<file path="src/rtl/tl_pkg.sv">
// Shared definitions for the traffic-light sequencer and its delay counter.
// Holds the state encoding and the phase-length helpers both sides must agree on.
package tl_pkg;

  typedef enum logic [1:0] {
    S_LOAD   = 2'd0,
    S_RED    = 2'd1,
    S_GREEN  = 2'd2,
    S_YELLOW = 2'd3
  } tl_state_e;

  // Red lasts half the counter range: the counter is loaded at mid-scale and
  // the sequencer leaves red when it wraps.
  function automatic int red_delay(input int num_of_bit);
    return (2 ** num_of_bit) / 2;
  endfunction

  function automatic int yellow_delay(input int num_of_bit, input int ratio);
    return red_delay(num_of_bit) / (ratio + 1);
  endfunction

  function automatic int green_delay(input int num_of_bit, input int ratio);
    return yellow_delay(num_of_bit, ratio) * ratio;
  endfunction

endpackage

</file>
<file path="src/rtl/tl_lamp_decode.sv">
// Lamp and counter-load decode for the traffic-light sequencer.
// Pure combinational decode of the registered state (and pedestrian flag when
// TL_PED_EN is defined); keeps the lamps one-hot by construction.
module tl_lamp_decode
  import tl_pkg::*;
(
  input  tl_state_e state,
`ifdef TL_PED_EN
  input  logic      ped_flag,
  output logic      ped_walk,
`endif
  output logic      red,
  output logic      yellow,
  output logic      green,
  output logic      cnt_set
);

  // One lamp per state; S_LOAD shows red while asking the counter to reload.
  always_comb begin
    red     = 1'b0;
    yellow  = 1'b0;
    green   = 1'b0;
    cnt_set = 1'b0;
    case (state)
      S_LOAD: begin
        red     = 1'b1;
        cnt_set = 1'b1;
      end
      S_RED:    red    = 1'b1;
      S_GREEN:  green  = 1'b1;
      S_YELLOW: yellow = 1'b1;
      default:  red    = 1'b1;
    endcase
  end

`ifdef TL_PED_EN
  // Walk is only shown during the counted red phase, never in S_LOAD.
  always_comb begin
    ped_walk = ped_flag && (state == S_RED);
  end
`endif

endmodule

</file>
<file path="src/rtl/traffic_light_sequencer.sv">
// Traffic-light sequencer: master for the external delay counter.
// Loads the counter, steps RED -> GREEN -> YELLOW -> RED from the returned
// count, and flags loss of sync when the count does not fit the phase.
// Optional pedestrian walk request is built when TL_PED_EN is defined.
// state_dbg exposes the registered FSM state for observation.
module traffic_light_sequencer
  import tl_pkg::*;
#(
  parameter int NUM_OF_BIT         = 4,
  parameter int GREEN_YELLOW_RATIO = 2
) (
  input  logic                  CLK,
  input  logic                  Reset,
  input  logic [NUM_OF_BIT-1:0] cnt_in,
  output logic                  cnt_set,
  output logic                  cnt_clr,
  output logic                  red,
  output logic                  yellow,
  output logic                  green,
  output logic                  phase_start,
  output logic                  sync_err,
`ifdef TL_PED_EN
  input  logic                  ped_req,
  output logic                  ped_walk,
`endif
  output tl_state_e             state_dbg
);

  localparam int RED_DELAY    = red_delay(NUM_OF_BIT);
  localparam int YELLOW_DELAY = yellow_delay(NUM_OF_BIT, GREEN_YELLOW_RATIO);
  localparam int GREEN_DELAY  = green_delay(NUM_OF_BIT, GREEN_YELLOW_RATIO);

  // Count thresholds, all at counter width.
  localparam logic [NUM_OF_BIT-1:0] RED_MIN    = NUM_OF_BIT'(RED_DELAY);
  localparam logic [NUM_OF_BIT-1:0] RED_END    = '1;
  localparam logic [NUM_OF_BIT-1:0] GREEN_END  = NUM_OF_BIT'(GREEN_DELAY - 1);
  localparam logic [NUM_OF_BIT-1:0] YELLOW_END = NUM_OF_BIT'(GREEN_DELAY + YELLOW_DELAY - 1);

  tl_state_e state;
  tl_state_e state_next;
  logic      out_of_range;
  logic      phase_start_q;

  // Next state and sync check. Red runs on the upper half of the count,
  // green/yellow on the lower half after the wrap; anything else is lost sync.
  always_comb begin
    state_next   = state;
    out_of_range = 1'b0;
    case (state)
      S_LOAD: state_next = S_RED;
      S_RED: begin
        if (cnt_in < RED_MIN) begin
          out_of_range = 1'b1;
          state_next   = S_LOAD;
        end else if (cnt_in == RED_END) begin
          state_next = S_GREEN;
        end
      end
      S_GREEN: begin
        if (cnt_in >= RED_MIN) begin
          out_of_range = 1'b1;
          state_next   = S_LOAD;
        end else if (cnt_in == GREEN_END) begin
          state_next = S_YELLOW;
        end
      end
      S_YELLOW: begin
        if (cnt_in >= RED_MIN) begin
          out_of_range = 1'b1;
          state_next   = S_LOAD;
        end else if (cnt_in == YELLOW_END) begin
          state_next = S_LOAD;
        end
      end
      default: state_next = S_LOAD;
    endcase
  end

  // State register; phase_start is registered so it aligns with the first
  // cycle of the new GREEN, YELLOW or S_LOAD phase. Reset entry does not pulse.
  always_ff @(posedge CLK) begin
    if (!Reset) begin
      state         <= S_LOAD;
      phase_start_q <= 1'b0;
    end else begin
      state         <= state_next;
      phase_start_q <= (state_next != state) && (state_next != S_RED);
    end
  end

`ifdef TL_PED_EN
  logic ped_flag;

  // Sticky pedestrian request; a new press wins over the clear so a press in
  // the last red cycle carries into the next red phase.
  always_ff @(posedge CLK) begin
    if (!Reset) begin
      ped_flag <= 1'b0;
    end else if (ped_req) begin
      ped_flag <= 1'b1;
    end else if ((state == S_RED) && (state_next == S_GREEN)) begin
      ped_flag <= 1'b0;
    end
  end
`endif

  tl_lamp_decode u_decode (
    .state    (state),
`ifdef TL_PED_EN
    .ped_flag (ped_flag),
    .ped_walk (ped_walk),
`endif
    .red      (red),
    .yellow   (yellow),
    .green    (green),
    .cnt_set  (cnt_set)
  );

  // Sync error is reported in the cycle the bad count is seen; reset masks it.
  always_comb begin
    sync_err = Reset && out_of_range;
  end

  assign phase_start = phase_start_q;
  assign cnt_clr     = 1'b0;
  assign state_dbg   = state;

endmodule

</file>
<file path="config.mk">
export PLATFORM = ihp-sg13g2
export DESIGN_NAME = traffic_light_sequencer
export DESIGN_NICKNAME = d
export VERILOG_FILES = /design/src/rtl/tl_pkg.sv /design/src/rtl/tl_lamp_decode.sv /design/src/rtl/traffic_light_sequencer.sv
export SDC_FILE = /design/constraint.sdc
export NUM_CORES = 1
export LEC_CHECK = 0
export BUFFER_PORTS_ARGS = -buffer_cell sg13g2_buf_2
export CAP_MARGIN = 20
export CORE_AREA = 20 20 83 86
export CTS_CLUSTER_SIZE = 6
export DETAILED_ROUTE_END_ITERATION = 12
export DIE_AREA = 0 0 103 106
export GPL_TIMING_DRIVEN = 0
export PLACE_DENSITY_LB_ADDON = 0.05
export SLEW_MARGIN = 20
export SYNTH_ARGS = -nofsm -noshare
export SYNTH_HDL_FRONTEND = slang
export SYNTH_SLANG_ARGS = --single-unit
</file>
<file path="constraint.sdc">
create_clock -name CLK -period 1.2 [get_ports CLK]
set_input_delay 0.24 -clock CLK [delete_from_list [all_inputs] [get_ports CLK]]
set_output_delay 0.24 -clock CLK [all_outputs]
set_load 0.05 [all_outputs]
</file>
After elaboration in Yosys (flattened, before gate mapping)
Index checks and enable logic that the tools add are counted.
- word-level logic and storage cells: 31
- bits of input ports: 6
- output and inout port bits: 9
- bits in registers: 3
- equal/unequal tests: 8
- reduce and logical (&&, ||, !) cells: 5
- order comparisons: 2
- multiplexer cells: 14
- operator list (operator ; count):
    two-way mux 2 bit ; 6
    one-hot mux 2 bit (4 select lines) ; 1
    two-way mux 1 bit ; 6
    == test 2 bit, second input constant ; 2
    == test 4 x 2 -> 1 bit, second input constant ; 1
    == test 4 x 3 -> 1 bit, second input constant ; 1
    == test 4 bit, second input constant ; 1
    >= comparator 4 bit, second input constant ; 1
    less-than comparator 4 bit, second input constant ; 1
    OR reduction 2 bit ; 2
    == test 2 x 1 -> 1 bit, second input constant ; 1
    logical AND 1 bit ; 2
    logical NOT 2 bit ; 1
    != test 2 x 1 -> 1 bit, second input constant ; 1
    != test 2 bit ; 1
    one-hot mux 1 bit (2 select lines) ; 1

Longest topological paths before layout
Gate-level depths: netlist of the first run.
- word-level depth: 6
- gate-level depth with buffers: 4
- mapped depth without buffers: 4

Modules after synthesis
From an unflattened synthesis of the first run, not the netlist that was laid out.
- cell total of the unflattened synthesis: 36
- area total of the unflattened synthesis: 451.7 µm²
- by module, submodules not included (module ; times used ; area an instance (µm²) ; seq. area each (µm²) ; cells each):
    traffic_light_sequencer ; 1 ; 417.3 ; 147.0 ; 32
    tl_lamp_decode ; 1 ; 34.5 ; 0.0 ; 4

Least setup slack after synthesis of the first run
OpenSTA, ideal clock, no wires.
- path type: flip-flop to output port
- start: reg state[1], in the netlist state_dbg[1]
- end: out green
- required time: 0.960 ns
- cell stages (with the launch flop): 3
- path slack: -0.087 ns
- data arrival time: 1.047 ns
- buffers on the path: 0
- cells stage by stage: dfrbpq_1 -> inv_1 -> nor2_1
- word-level cells in the longest chain between the ends: 2
- ends and longest elaborated chain (what ; RTL line ; RTL):
    start, declared ; traffic_light_sequencer.sv:39 ; tl_state_e state;
    start signal, assigned ; traffic_light_sequencer.sv:86 ; state <= state_next;
    == test 2 bit ; tl_lamp_decode.sv:24 ; case (state)
    two-way mux 1 bit ; tl_lamp_decode.sv:24 ;
    end, declared ; traffic_light_sequencer.sv:19 ; output logic green,
No other way between the ends.

Worst setup path in the final report of the first run
- start: reg state[0], in the netlist state_dbg[0]
- end: out sync_err
- word-level cells in the longest chain between the ends: 4
- elaborated cells between the ends (all ways): 6
- classes of those cells: 3 x eq/ne; 1 x mux; 2 x reduce/logical
- ends and longest elaborated chain (what ; RTL line ; RTL):
    == test 2 bit ; traffic_light_sequencer.sv:49 ; case (state)
    OR reduction 2 bit (no line) ; - ;
    one-hot mux 1 bit (2 select lines) (*) ; traffic_light_sequencer.sv:49 ;
    logical AND 1 bit (*) ; traffic_light_sequencer.sv:121 ; sync_err = Reset && out_of_range;
    end, declared ; traffic_light_sequencer.sv:21 ; output logic sync_err,
Every way passes the cells marked *; elsewhere a longest branch is shown, timed or not.

==> results of run 1 <==
[flip-flops by register name, summed over array words and instances (netlist names)]
signal       flops
phase_start      1
state_dbg        2
[per-layer routing]
metal / up-vias / part of all wire (%) / global-route usage [%]
Metal5: - / 0 / 0
Metal4: 0 / 0 / 0
Metal3: 0 / 50 / 2.83
Metal2: 101 / 50 / 4.00
Metal1: 150 / - / -
[stage by stage]
| step | setup WS, ns | std cells |
|---|---|---|
| floorplan | 0.0526 | 36 |
| global placement | 0.132 | 49 |
| detailed placement | 0.106 | 50 |
| CTS | 0.0276 | 54 |
| global route | 0.0106 | 54 |
| finish | 0.0925 | 54 |
[worst register-to-register path: cells and delay by family (launching register included)]
kind                   cells  stage delay (ns)
buffers and inverters      1             0.12
DFF                        1             0.19
and+or+nand+nor            2             0.19
AOI/OAI and AO/OA          2             0.15
[area by class of cell]
| class | instances | area, um^2 |
|---|---|---|
| Sequential cell | 3 | 147 |
| Fill cell | 295 | 3160 |
| Buffer | 1 | 7.26 |
| Multi-Input combinational cell | 26 | 245 |
| Clock buffer | 3 | 27.2 |
| Clock inverter | 1 | 5.44 |
| Timing Repair Buffer | 14 | 138 |
| Inverter | 2 | 10.9 |
| Tie cell | 4 | 29.0 |
[power by group through the flow]
stage,combinational [mW],sequential (mW),clock [mW]
2_1_floorplan,0.0303,0.153,0
3_3_place_gp,0.0600,0.148,0
3_5_place_dp,0.0633,0.143,0
4_1_cts,0.0640,0.142,0.0851
5_1_grt,0.0706,0.142,0.0930
6_report,0.0652,0.142,0.0828
[cell families after synthesis]
logic type | share of synthesized area (%)
other | 3.45
AOI/OAI and AO/OA | 20.7
and+or+nand+nor | 36.6
buffers and inverters | 4.31
DFF | 34.9
[synthesized netlist by cell type, types with 2 or more instances]
cell and number:
sg13g2_a21o_1 2, sg13g2_a21oi_1 2, sg13g2_and2_1 2, sg13g2_dfrbpq_1 3, sg13g2_inv_1 2, sg13g2_nand2_1 3
sg13g2_nand2b_1 2, sg13g2_nor2_1 5, sg13g2_nor2b_1 3, sg13g2_o21ai_1 2
[worst paths after layout]
check | start | to | slack, ns | cells past startpoint
hold reg to reg | state_dbg[1] | state_dbg[0] | 0.37 | 1
setup / recovery | state_dbg[0] | sync_err | 0.09 | 5
setup reg to reg | state_dbg[0] | state_dbg[0] | 0.44 | 5
hold / removal | Reset | state_dbg[0] | 0.28 | 3
[what timing repair did]
action / 4_1_cts / 5_1_grt
setup buffers: 0 / 0
endpoints found under the setup margin: 1 / 1
resized for setup: 1 / 2
==> summary.md, run 1 <==
| Metric | Value |
|---|---|
| Max-slew violation count | `0` |
| Clock network latency to the later pin of the worst-skew pair | `0.14 ns` |
| Number of buffers on the longest clock path | `2` |
| Cell repeated most along the worst path | `sg13g2_buf_4` |
| Final count of negative-setup-slack endpoints | `0` |
| Via-to-Cell Ratio | `4.65` |
| Number of placed I/O pins | `15` |
| Metal4 Routed Length | `0 um` |
| Internal portion of total power | `0.215 mW` |
| Final Instance Area | `610 um^2` |
| Wire length of the first global-routing pass | `1790 um` |
| Worst path arrival time | `0.87 ns` |
| Commonest register cell after synthesis | `sg13g2_dfrbpq_1` |
| Core area | `3770 um^2` |
| Remaining global-route overflow | `0` |
| Area growth syn-to-layout | `44.8%` |
| DRC Markers | `0` |
| WL Metal2 | `603 um` |
| Outcome | `completed` |
| Sum of routed wire length over all layers | `1200 um` |
| Hpwl dp | `1000 um` |
| Commonest non-fill, non-tap cell in the layout | `sg13g2_buf_2` |
| Max-Cap Viols | `0` |
| Wire length per cell after detailed routing | `22.3 um` |
| Area contributors post-synth | `sg13g2_dfrbpq_1 (35%), sg13g2_nor2_1 (8.6%), sg13g2_nor2b_1 (6.5%), sg13g2_a21o_1 (6.0%), sg13g2_nand2_1 (5.2%)` |
| N_diodes | `0` |
| Transition at the pin with the smallest max-transition slack | `0.145 ns` |
| Area fraction of the dominant cell type after synthesis | `34.9%` |
| Root Buffer Master | `sg13g2_buf_2` |
| Cell row count | `16` |
| Critical Path, Cell by Cell | `buf_4 > nand2b_1 > o21ai_1 > and2_1 > buf_4` |
| Largest net degree at the start of global routing | `9` |
| Worst relative slew slack | `94.2%` |
| Count of input and output buffers | `13` |
| Unrepaired setup endpoints after global routing | `false` |
| Startpoint Class | `flip-flop` |
| Routed Metal3 length | `599 um` |
| Delay of the slowest cell on the worst path | `0.19 ns` |
| Max-fanout violation count | `0` |
| Fin crit period | `1.11 ns` |
| Library cells used by synthesis | `18` |
| Highest-count cells in the layout ignoring fill and taps | `sg13g2_buf_2 (15), sg13g2_nor2_1 (4)` |
| Critical-path maximum fanout | `8` |
| Cell count after synthesis | `34` |
| Vert. Die Dim | `106 um` |
| Number of register bits inferred by synthesis | `3` |
| Comb power frac | `22.5%` |
| Worst slack on hold paths | `0.275 ns` |
| P per Cell Area | `476 nW/um^2` |
| Fraction of power spent switching nets | `25.7%` |
| Count of clock tree sinks | `3` |
| TritonCTS clock tree | `built` |
| Nature of the critical path endpoint | `output pin` |
| Die Wd | `103 um` |
| Final Hold Violating Endpoints | `0` |
| Buf/Inv on CP | `2` |
| Library cell with the largest summed area after synthesis | `sg13g2_dfrbpq_1` |
| Die area | `10900 um^2` |
| Share of the clock period used by the worst path after layout | `92.3%` |
| Switching power total | `0.0745 mW` |
| Type of the setup path with the least slack | `reg -> out` |
| Clock tree skew after final layout | `0.00154 ns` |
| Total GRT Usage | `1.67%` |
| Detail Route Antenna Nets | `0` |
| Setup TNS Final | `0 ns` |
| Netlist area before placement | `421 um^2` |
| Worst-case vdd ir drop | `302 uV` |
| Portion of the post-synthesis area used by sequential elements | `34.9%` |
| Standby leakage power | `196 nW` |
| Vias in the first global route | `292` |
| Maximum clock frequency | `0.903 GHz` |
| Initial Util | `11.2%` |
| Total Power Consumption | `0.290 mW` |
| Clock-pin slew of the registers on the worst-case setup and hold paths | `0.03 ns` |
| Initial detailed-routing violation count | `6` |
| Core utilization of the finished layout | `16.2%` |
| CP max stage cell | `sg13g2_dfrbpq_1` |
| Layout net count | `61` |
| Number of warning messages in the yosys log | `1` |
| Avg Inst Size Synth | `12.4 um^2` |
| Routability congestion estimate from global placement | `0.494` |
| Tap cell count | `0` |
| Overall via count from detail_route | `251` |
| Number of antenna violations at the first check in global routing | `0` |
| Area after DPL | `564 um^2` |
| Number of buffers created by CTS | `3` |
| Sequential fraction of design power | `49.0%` |
| Family with the most delay on the worst path | `buffers and inverters` |
| Class of the most critical hold timing path | `in -> reg` |
| Number of detailed-routing iterations run before antenna repair | `2` |
| Required time of the critical path | `0.96 ns` |
| Number of H-tree levels | `1` |
| Fraction of final layout cells sized beyond drive strength 1 | `35.2%` |
| Relative contribution of the clock network to total power | `28.6%` |
| Number of buffers added to fix hold violations after cts | `0` |
Note: power is estimated with default switching activity, not from simulation.
==> run 2, diff against run 1 <==
Settings changed: BUFFER_PORTS_ARGS -buffer_cell sg13g2_buf_2 to unset, DONT_BUFFER_PORTS set to 1, HOLD_SLACK_MARGIN set to 0.02.
==> run 2 against run 1 <==
  * Global-route usage shrank 0.058 points
  * Clock skew decreased by 0.0010 ns
  * Routed wire length shrank 1.7%
  * Clock-buffer cell count did not move
  * Largest cell class unchanged
==> summary.md, run 2 (synthesis gave the netlist of run 1 again) <==
| Metric | Value |
|---|---|
| Outcome | `completed` |
| Buf/Inv on CP | `1 (-1)` |
| Fraction of final layout cells sized beyond drive strength 1 | `21.4% (-14 points)` |
| Sum of routed wire length over all layers | `1180 um (-1.7%)` |
| Switching power total | `0.0666 mW (-11%)` |
| Number of detailed-routing iterations run before antenna repair | `2 (unchanged)` |
| Clock-pin slew of the registers on the worst-case setup and hold paths | `0.03 ns (about the same)` |
| Detail Route Antenna Nets | `0 (unchanged)` |
| Final count of negative-setup-slack endpoints | `0 (unchanged)` |
| Total GRT Usage | `1.61% (-0.058 points)` |
| Reg2Reg Launch Point | `state_dbg[1]` |
| Startpoint Class | `flip-flop` |
| Number of cells in the finished layout apart from fillers | `42 (-22%)` |
| Largest net degree at the start of global routing | `10 (+1)` |
| Core area | `3770 um^2 (unchanged)` |
| Class of the most critical hold timing path | `in -> reg` |
| WL Metal2 | `594 um (-1.5%)` |
| Max-fanout violation count | `0 (unchanged)` |
| Final Hold Violating Endpoints | `0 (unchanged)` |
| Internal portion of total power | `0.206 mW (-4.2%)` |
| Standby leakage power | `202 nW (+2.6%)` |
| Share of the clock period used by the worst path after layout | `90.1% (-2.1 points)` |
| Transition at the pin with the smallest max-transition slack | `0.435 ns (+0.291 ns)` |
| Number of antenna violations at the first check in global routing | `0 (unchanged)` |
| Fill cell instance count of the final layout | `303 (+2.7%)` |
| Flop2flop setup slack | `0.27 ns (-0.17 ns)` |
| TritonCTS clock tree | `built` |
| Clock network latency to the later pin of the worst-skew pair | `0.13 ns (about the same)` |
| Unrepaired setup endpoints after global routing | `false` |
| Via-to-Cell Ratio | `5.10 (+9.6%)` |
| Type of the setup path with the least slack | `reg -> out` |
| Cell row count | `16 (unchanged)` |
| Critical-path maximum fanout | `8 (unchanged)` |
| N_diodes | `0 (unchanged)` |
| Vert. Die Dim | `106 um (unchanged)` |
| Area after DPL | `439 um^2 (-22%)` |
| Count of input and output buffers | `0 (-13)` |
| Delay of the slowest cell on the worst path | `0.30 ns (+0.11 ns)` |
| Hold Path Origin | `Reset` |
| Routed Metal3 length | `586 um (-2.2%)` |
| Die area | `10900 um^2 (unchanged)` |
| Number of H-tree levels | `1 (unchanged)` |
| Comb power frac | `13.5% (-9.0 points)` |
| P per Cell Area | `553 nW/um^2 (+16%)` |
| Worst relative slew slack | `82.6% (-12 points)` |
| Tap cell count | `0 (unchanged)` |
| Remaining global-route overflow | `0 (unchanged)` |
| Final Instance Area | `494 um^2 (-19%)` |
| Nature of the critical path endpoint | `output pin` |
| Cell count of the worst reg-to-reg path | `3 (-2)` |
| Crit path depth | `2 (-3)` |
| Area used by multi-input combinational logic | `247 um^2 (+0.74%)` |
| Wire length of the first global-routing pass | `1650 um (-7.7%)` |
| Max-slew violation count | `0 (unchanged)` |
| Sequential fraction of design power | `56.5% (+7.5 points)` |
| Hold Path Stages | `1 (-2)` |
| Fraction of power spent switching nets | `24.4% (-1.3 points)` |
| Post-Place Setup Slack | `-0.0813 ns (-0.188 ns)` |
| Destination of the worst hold path | `state_dbg[1]` |
| Area growth syn-to-layout | `17.2%` |
| Commonest non-fill, non-tap cell in the layout | `sg13g2_nor2_1` |
| Family with the most delay on the worst path | `flip-flops` |
| Worst path arrival time | `0.84 ns (-0.03 ns)` |
| Number of placed I/O pins | `15 (unchanged)` |
| Hpwl dp | `962 um (-4.0%)` |
| Worst-case vdd ir drop | `454 uV (+50%)` |
| Number of buffers created by CTS | `3 (unchanged)` |
| Placed Cells incl. Taps | `36 (-28%)` |
| Metal4 Routed Length | `0 um (unchanged)` |
| Relative contribution of the clock network to total power | `29.9% (+1.3 points)` |
| CP max stage cell | `sg13g2_dfrbpq_2` |
| Maximum clock frequency | `0.924 GHz (+2.4%)` |
| Storage cell area | `151 um^2 (+2.5%)` |
| End of the worst register-to-register path | `phase_start` |
| Critical Path, Cell by Cell | `inv_2 > nor2_2` |
| Overall via count from detail_route | `214 (-15%)` |
| Max-Cap Viols | `0 (unchanged)` |
| Required time of the critical path | `0.96 ns (about the same)` |
| Root Buffer Master | `sg13g2_buf_2` |
| Die Wd | `103 um (unchanged)` |
| Fin crit period | `1.08 ns (-0.0258 ns)` |
| Count of clock tree sinks | `3 (unchanged)` |
| Initial Util | `11.2% (unchanged)` |
| Number of buffers added to fix hold violations after cts | `0 (unchanged)` |
| Initial detailed-routing violation count | `11 (+5)` |
| Number of flip-flops under the largest register name | `2 (unchanged)` |
| Wire length per cell after detailed routing | `28.1 um (+26%)` |
| Vias in the first global route | `233 (-20%)` |
| Number of buffers on the longest clock path | `2 (unchanged)` |
| DRC Markers | `0 (unchanged)` |
| Setup ws final | `0.118 ns (+0.0258 ns)` |
| Clock tree skew after final layout | `0.000487 ns (-0.00105 ns)` |
| Layout net count | `49 (-20%)` |
| Routability congestion estimate from global placement | `0.496 (+0.38%)` |
## run 2: changes by cell type in the layout (fill, tap and decap cells not counted), sizes merged
cell,previous run,this run
buf,18,6
## run 2: power groups by stage
stage               combinational (mW)  sequential (mW)  clock (mW)
floorplan                       0.0303            0.153           0
global placement                0.0340            0.156           0
detailed placement              0.0336            0.156           0
CTS                             0.0340            0.156      0.0834
global route                    0.0412            0.155      0.0927
finish                          0.0370            0.154      0.0817
## run 2: what timing repair did
item	CTS	global route
hold endpoints to repair	0	0
pin swaps	0	1
setup buffers	0	2
endpoints found under the setup margin	3	1
resized for setup	4	0
## run 2: worst max path at each step
stage	from	slack, ns	to
after floorplan	state_dbg[1]	0.05	green
after global placement	state_dbg[1]	-0.09	green
after detailed placement	state_dbg[1]	-0.08	green
after CTS	state_dbg[0]	0.04	sync_err
after global routing	state_dbg[0]	0.04	sync_err
final	state_dbg[1]	0.12	green
## run 2: layer usage
| layer | up-vias | part of all wire, % | track usage (%) |
|---|---|---|---|
| Metal1 | 126 | - | - |
| Metal2 | 88 | 50 | 3.77 |
| Metal3 | 0 | 50 | 2.80 |
| Metal4 | 0 | 0 | 0 |
| Metal5 | - | 0 | 0 |
## run 2: area by class of cell
class | instances | area share, %
multi-input combinational | 26 | 50.0
sequential | 3 | 30.5
tie | 4 | 5.88
clock buffer | 3 | 5.51
timing repair buffer | 2 | 2.94
inverter | 2 | 2.57
buffer | 1 | 1.47
clock inverter | 1 | 1.10
## run 2: stage by stage
| stage | hold WS, ns | TNS [ns] | utilization [%] | power [mW] |
|---|---|---|---|---|
| after global routing | 0.192 | 0 | 13.1 | 0.289 |
| final | 0.194 | 0 | 13.1 | 0.273 |
| after global placement | 0.338 | -0.122 | 11.6 | 0.190 |
| after CTS | 0.194 | 0 | 12.7 | 0.273 |
| after floorplan | 0.326 | 0 | - | 0.183 |
| after detailed placement | 0.338 | -0.111 | 11.6 | 0.189 |
==> run 3, diff against run 2 <==
Settings changed: CTS_BUF_LIST set to sg13g2_buf_16.
==> run 3 against run 2 <==
  * Flip-flop and latch count unchanged
  * First-iteration DRC count is 27% higher
  * Cell area rose by 19%
  * Clock-buffer cell count unchanged
  * Worst hold slack gained 0.021 ns
  * Die area stayed put
  * Sequential power hardly changed
  * Utilization rose by 2.5 points
  * Final cell count is 4.8% lower
  * Power rose by 130%
  * Highest routed layer unchanged
==> summary.md, run 3 (synthesis gave the netlist of run 1 again) <==
| Metric | Value |
|---|---|
| Outcome | `completed` |
| Max-slew violation count | `0 (unchanged)` |
| Area growth syn-to-layout | `39.7%` |
| Wire length of the first global-routing pass | `1660 um (+0.91%)` |
| Die area | `10900 um^2 (unchanged)` |
| Remaining global-route overflow | `0 (unchanged)` |
| Clock tree skew after final layout | `0.0000235 ns (-0.000464 ns)` |
| Class of the most critical hold timing path | `in -> reg` |
| Max-Cap Viols | `0 (unchanged)` |
| Setup ws final | `0.0869 ns (-0.0314 ns)` |
| Number of detailed-routing iterations run before antenna repair | `2 (unchanged)` |
| Area used by multi-input combinational logic | `247 um^2 (unchanged)` |
| Fraction of final layout cells sized beyond drive strength 1 | `22.5% (+1.1 points)` |
| TritonCTS clock tree | `built` |
| Clock network latency to the later pin of the worst-skew pair | `0.11 ns (-0.02 ns)` |
| Nature of the critical path endpoint | `output pin` |
| Unrepaired setup endpoints after global routing | `false` |
| Highest-count cells in the layout ignoring fill and taps | `sg13g2_nor2_1 (4), sg13g2_nor2b_1 (3), sg13g2_nand2_1 (3), sg13g2_buf_16 (3), sg13g2_tiehi (3)` |
| Startpoint Class | `flip-flop` |
| Max-fanout violation count | `0 (unchanged)` |
| Cell row count | `16 (unchanged)` |
| Core area | `3770 um^2 (unchanged)` |
| Number of buffers created by CTS | `3 (unchanged)` |
| Wire length per cell after detailed routing | `27.9 um (-0.87%)` |
| Detail Route Antenna Nets | `0 (unchanged)` |
| Core utilization of the finished layout | `15.6% (+2.5 points)` |
| Number of placed I/O pins | `15 (unchanged)` |
| Number of cells in the finished layout apart from fillers | `40 (-4.8%)` |
| Initial Util | `11.2% (unchanged)` |
| Number of antenna violations at the first check in global routing | `0 (unchanged)` |
| Final count of negative-setup-slack endpoints | `0 (unchanged)` |
| Total GRT Usage | `1.59% (-0.019 points)` |
| Number of H-tree levels | `1 (unchanged)` |
| Sum of routed wire length over all layers | `1120 um (-5.6%)` |
| Post-Place Setup Slack | `-0.0813 ns (unchanged)` |
| Via-to-Cell Ratio | `5.35 (+5.0%)` |
| Critical-path maximum fanout | `9 (+1)` |
| Type of the setup path with the least slack | `reg -> out` |
| Storage cell area | `151 um^2 (unchanged)` |
| Clock-pin slew of the registers on the worst-case setup and hold paths | `0.02 ns (about the same)` |
| Worst path arrival time | `0.87 ns (+0.03 ns)` |
| Hpwl dp | `962 um (unchanged)` |
| Tap cell count | `0 (unchanged)` |
| Initial detailed-routing violation count | `14 (+3)` |
| Overall via count from detail_route | `214 (unchanged)` |
| Standby leakage power | `200 nW (-0.68%)` |
| Worst-case vdd ir drop | `1000 uV (+120%)` |
| Required time of the critical path | `0.96 ns (about the same)` |
| Count of input and output buffers | `0 (unchanged)` |
| Number of buffers added to fix hold violations after cts | `0 (unchanged)` |
| Die Wd | `103 um (unchanged)` |
| Vert. Die Dim | `106 um (unchanged)` |
| Maximum clock frequency | `0.898 GHz (-2.8%)` |
| Largest net degree at the start of global routing | `10 (unchanged)` |
| Root Buffer Master | `sg13g2_buf_16` |
| Setup fix buffers added after clock tree synthesis | `0 (unchanged)` |
| Worst relative slew slack | `82.6% (about the same)` |
| Vias in the first global route | `236 (+1.3%)` |
| Number of buffers on the longest clock path | `2 (unchanged)` |
| Count of clock tree sinks | `3 (unchanged)` |
| Number of flip-flops under the largest register name | `2 (unchanged)` |
| Commonest non-fill, non-tap cell in the layout | `sg13g2_nor2_1` |
| Fill cell instance count of the final layout | `289 (-4.6%)` |
| N_diodes | `0 (unchanged)` |
| Fin crit period | `1.11 ns (+0.0314 ns)` |
| Transition at the pin with the smallest max-transition slack | `0.435 ns (+0.0000498 ns)` |
| Layout net count | `47 (-4.1%)` |
| DRC Markers | `0 (unchanged)` |
| Routability congestion estimate from global placement | `0.496 (unchanged)` |
| Final Hold Violating Endpoints | `0 (unchanged)` |
| Placed Cells incl. Taps | `36 (unchanged)` |
| Share of the clock period used by the worst path after layout | `92.8% (+2.6 points)` |
| P per Cell Area | `1050 nW/um^2 (+90%)` |
| Setup TNS Final | `0 ns (unchanged)` |
run 3: metrics by stage:
step	power, mW	hold slack (ns)	area [um^2]
final	0.619	0.215	588
after floorplan	0.183	0.326	439
after global routing	0.639	0.221	588
after global placement	0.190	0.338	439
after CTS	0.623	0.216	586
after detailed placement	0.189	0.338	439
run 3: path summary, 6_finish.rpt:
check,startpoint,to,slack [ns],depth (start not counted)
max,state_dbg[0],sync_err,0.09,3
min,Reset,state_dbg[1],0.22,1
max reg2reg,state_dbg[0],phase_start,0.25,3
min reg2reg,state_dbg[1],state_dbg[0],0.43,1
run 3: routing by layer:
| metal | share of wire (%) | up-vias | wire length [um] | GRT usage (%) |
|---|---|---|---|---|
| Metal1 | - | 123 | - | - |
| Metal2 | 51 | 91 | 571 | 3.82 |
| Metal3 | 49 | 0 | 544 | 2.70 |
| Metal4 | 0 | 0 | 0 | 0 |
| Metal5 | 0 | - | 0 | 0 |
run 3: power breakdown:
| group | internal [mW] | switching, mW | total [mW] |
|---|---|---|---|
| clock | 0.364 | 0.0648 | 0.429 |
| combinational | 0.0118 | 0.0217 | 0.0335 |
| sequential | 0.142 | 0.0135 | 0.156 |
| total | 0.518 | 0.100 | 0.619 |
run 3: cell type report:
cell class	instances	area share, %
Clock inverter	1	0.926
Buffer	1	1.23
Clock buffer	3	23.1
Multi-Input combinational cell	26	42.0
Tie cell	4	4.94
Inverter	2	2.16
Sequential cell	3	25.6
run 3: repair_timing:
| action | 4_1_cts | 5_1_grt |
|---|---|---|
| setup endpoints to repair | 2 | 1 |
| pin swaps | 0 | 0 |
| gates resized for setup | 3 | 1 |
run 3: worst max-delay path, stage by stage, from the launching register on:
cell and delay [ns]:
sg13g2_dfrbpq_2 0.31, sg13g2_nand2b_1 0.14, sg13g2_o21ai_1 0.11, sg13g2_and2_2 0.20
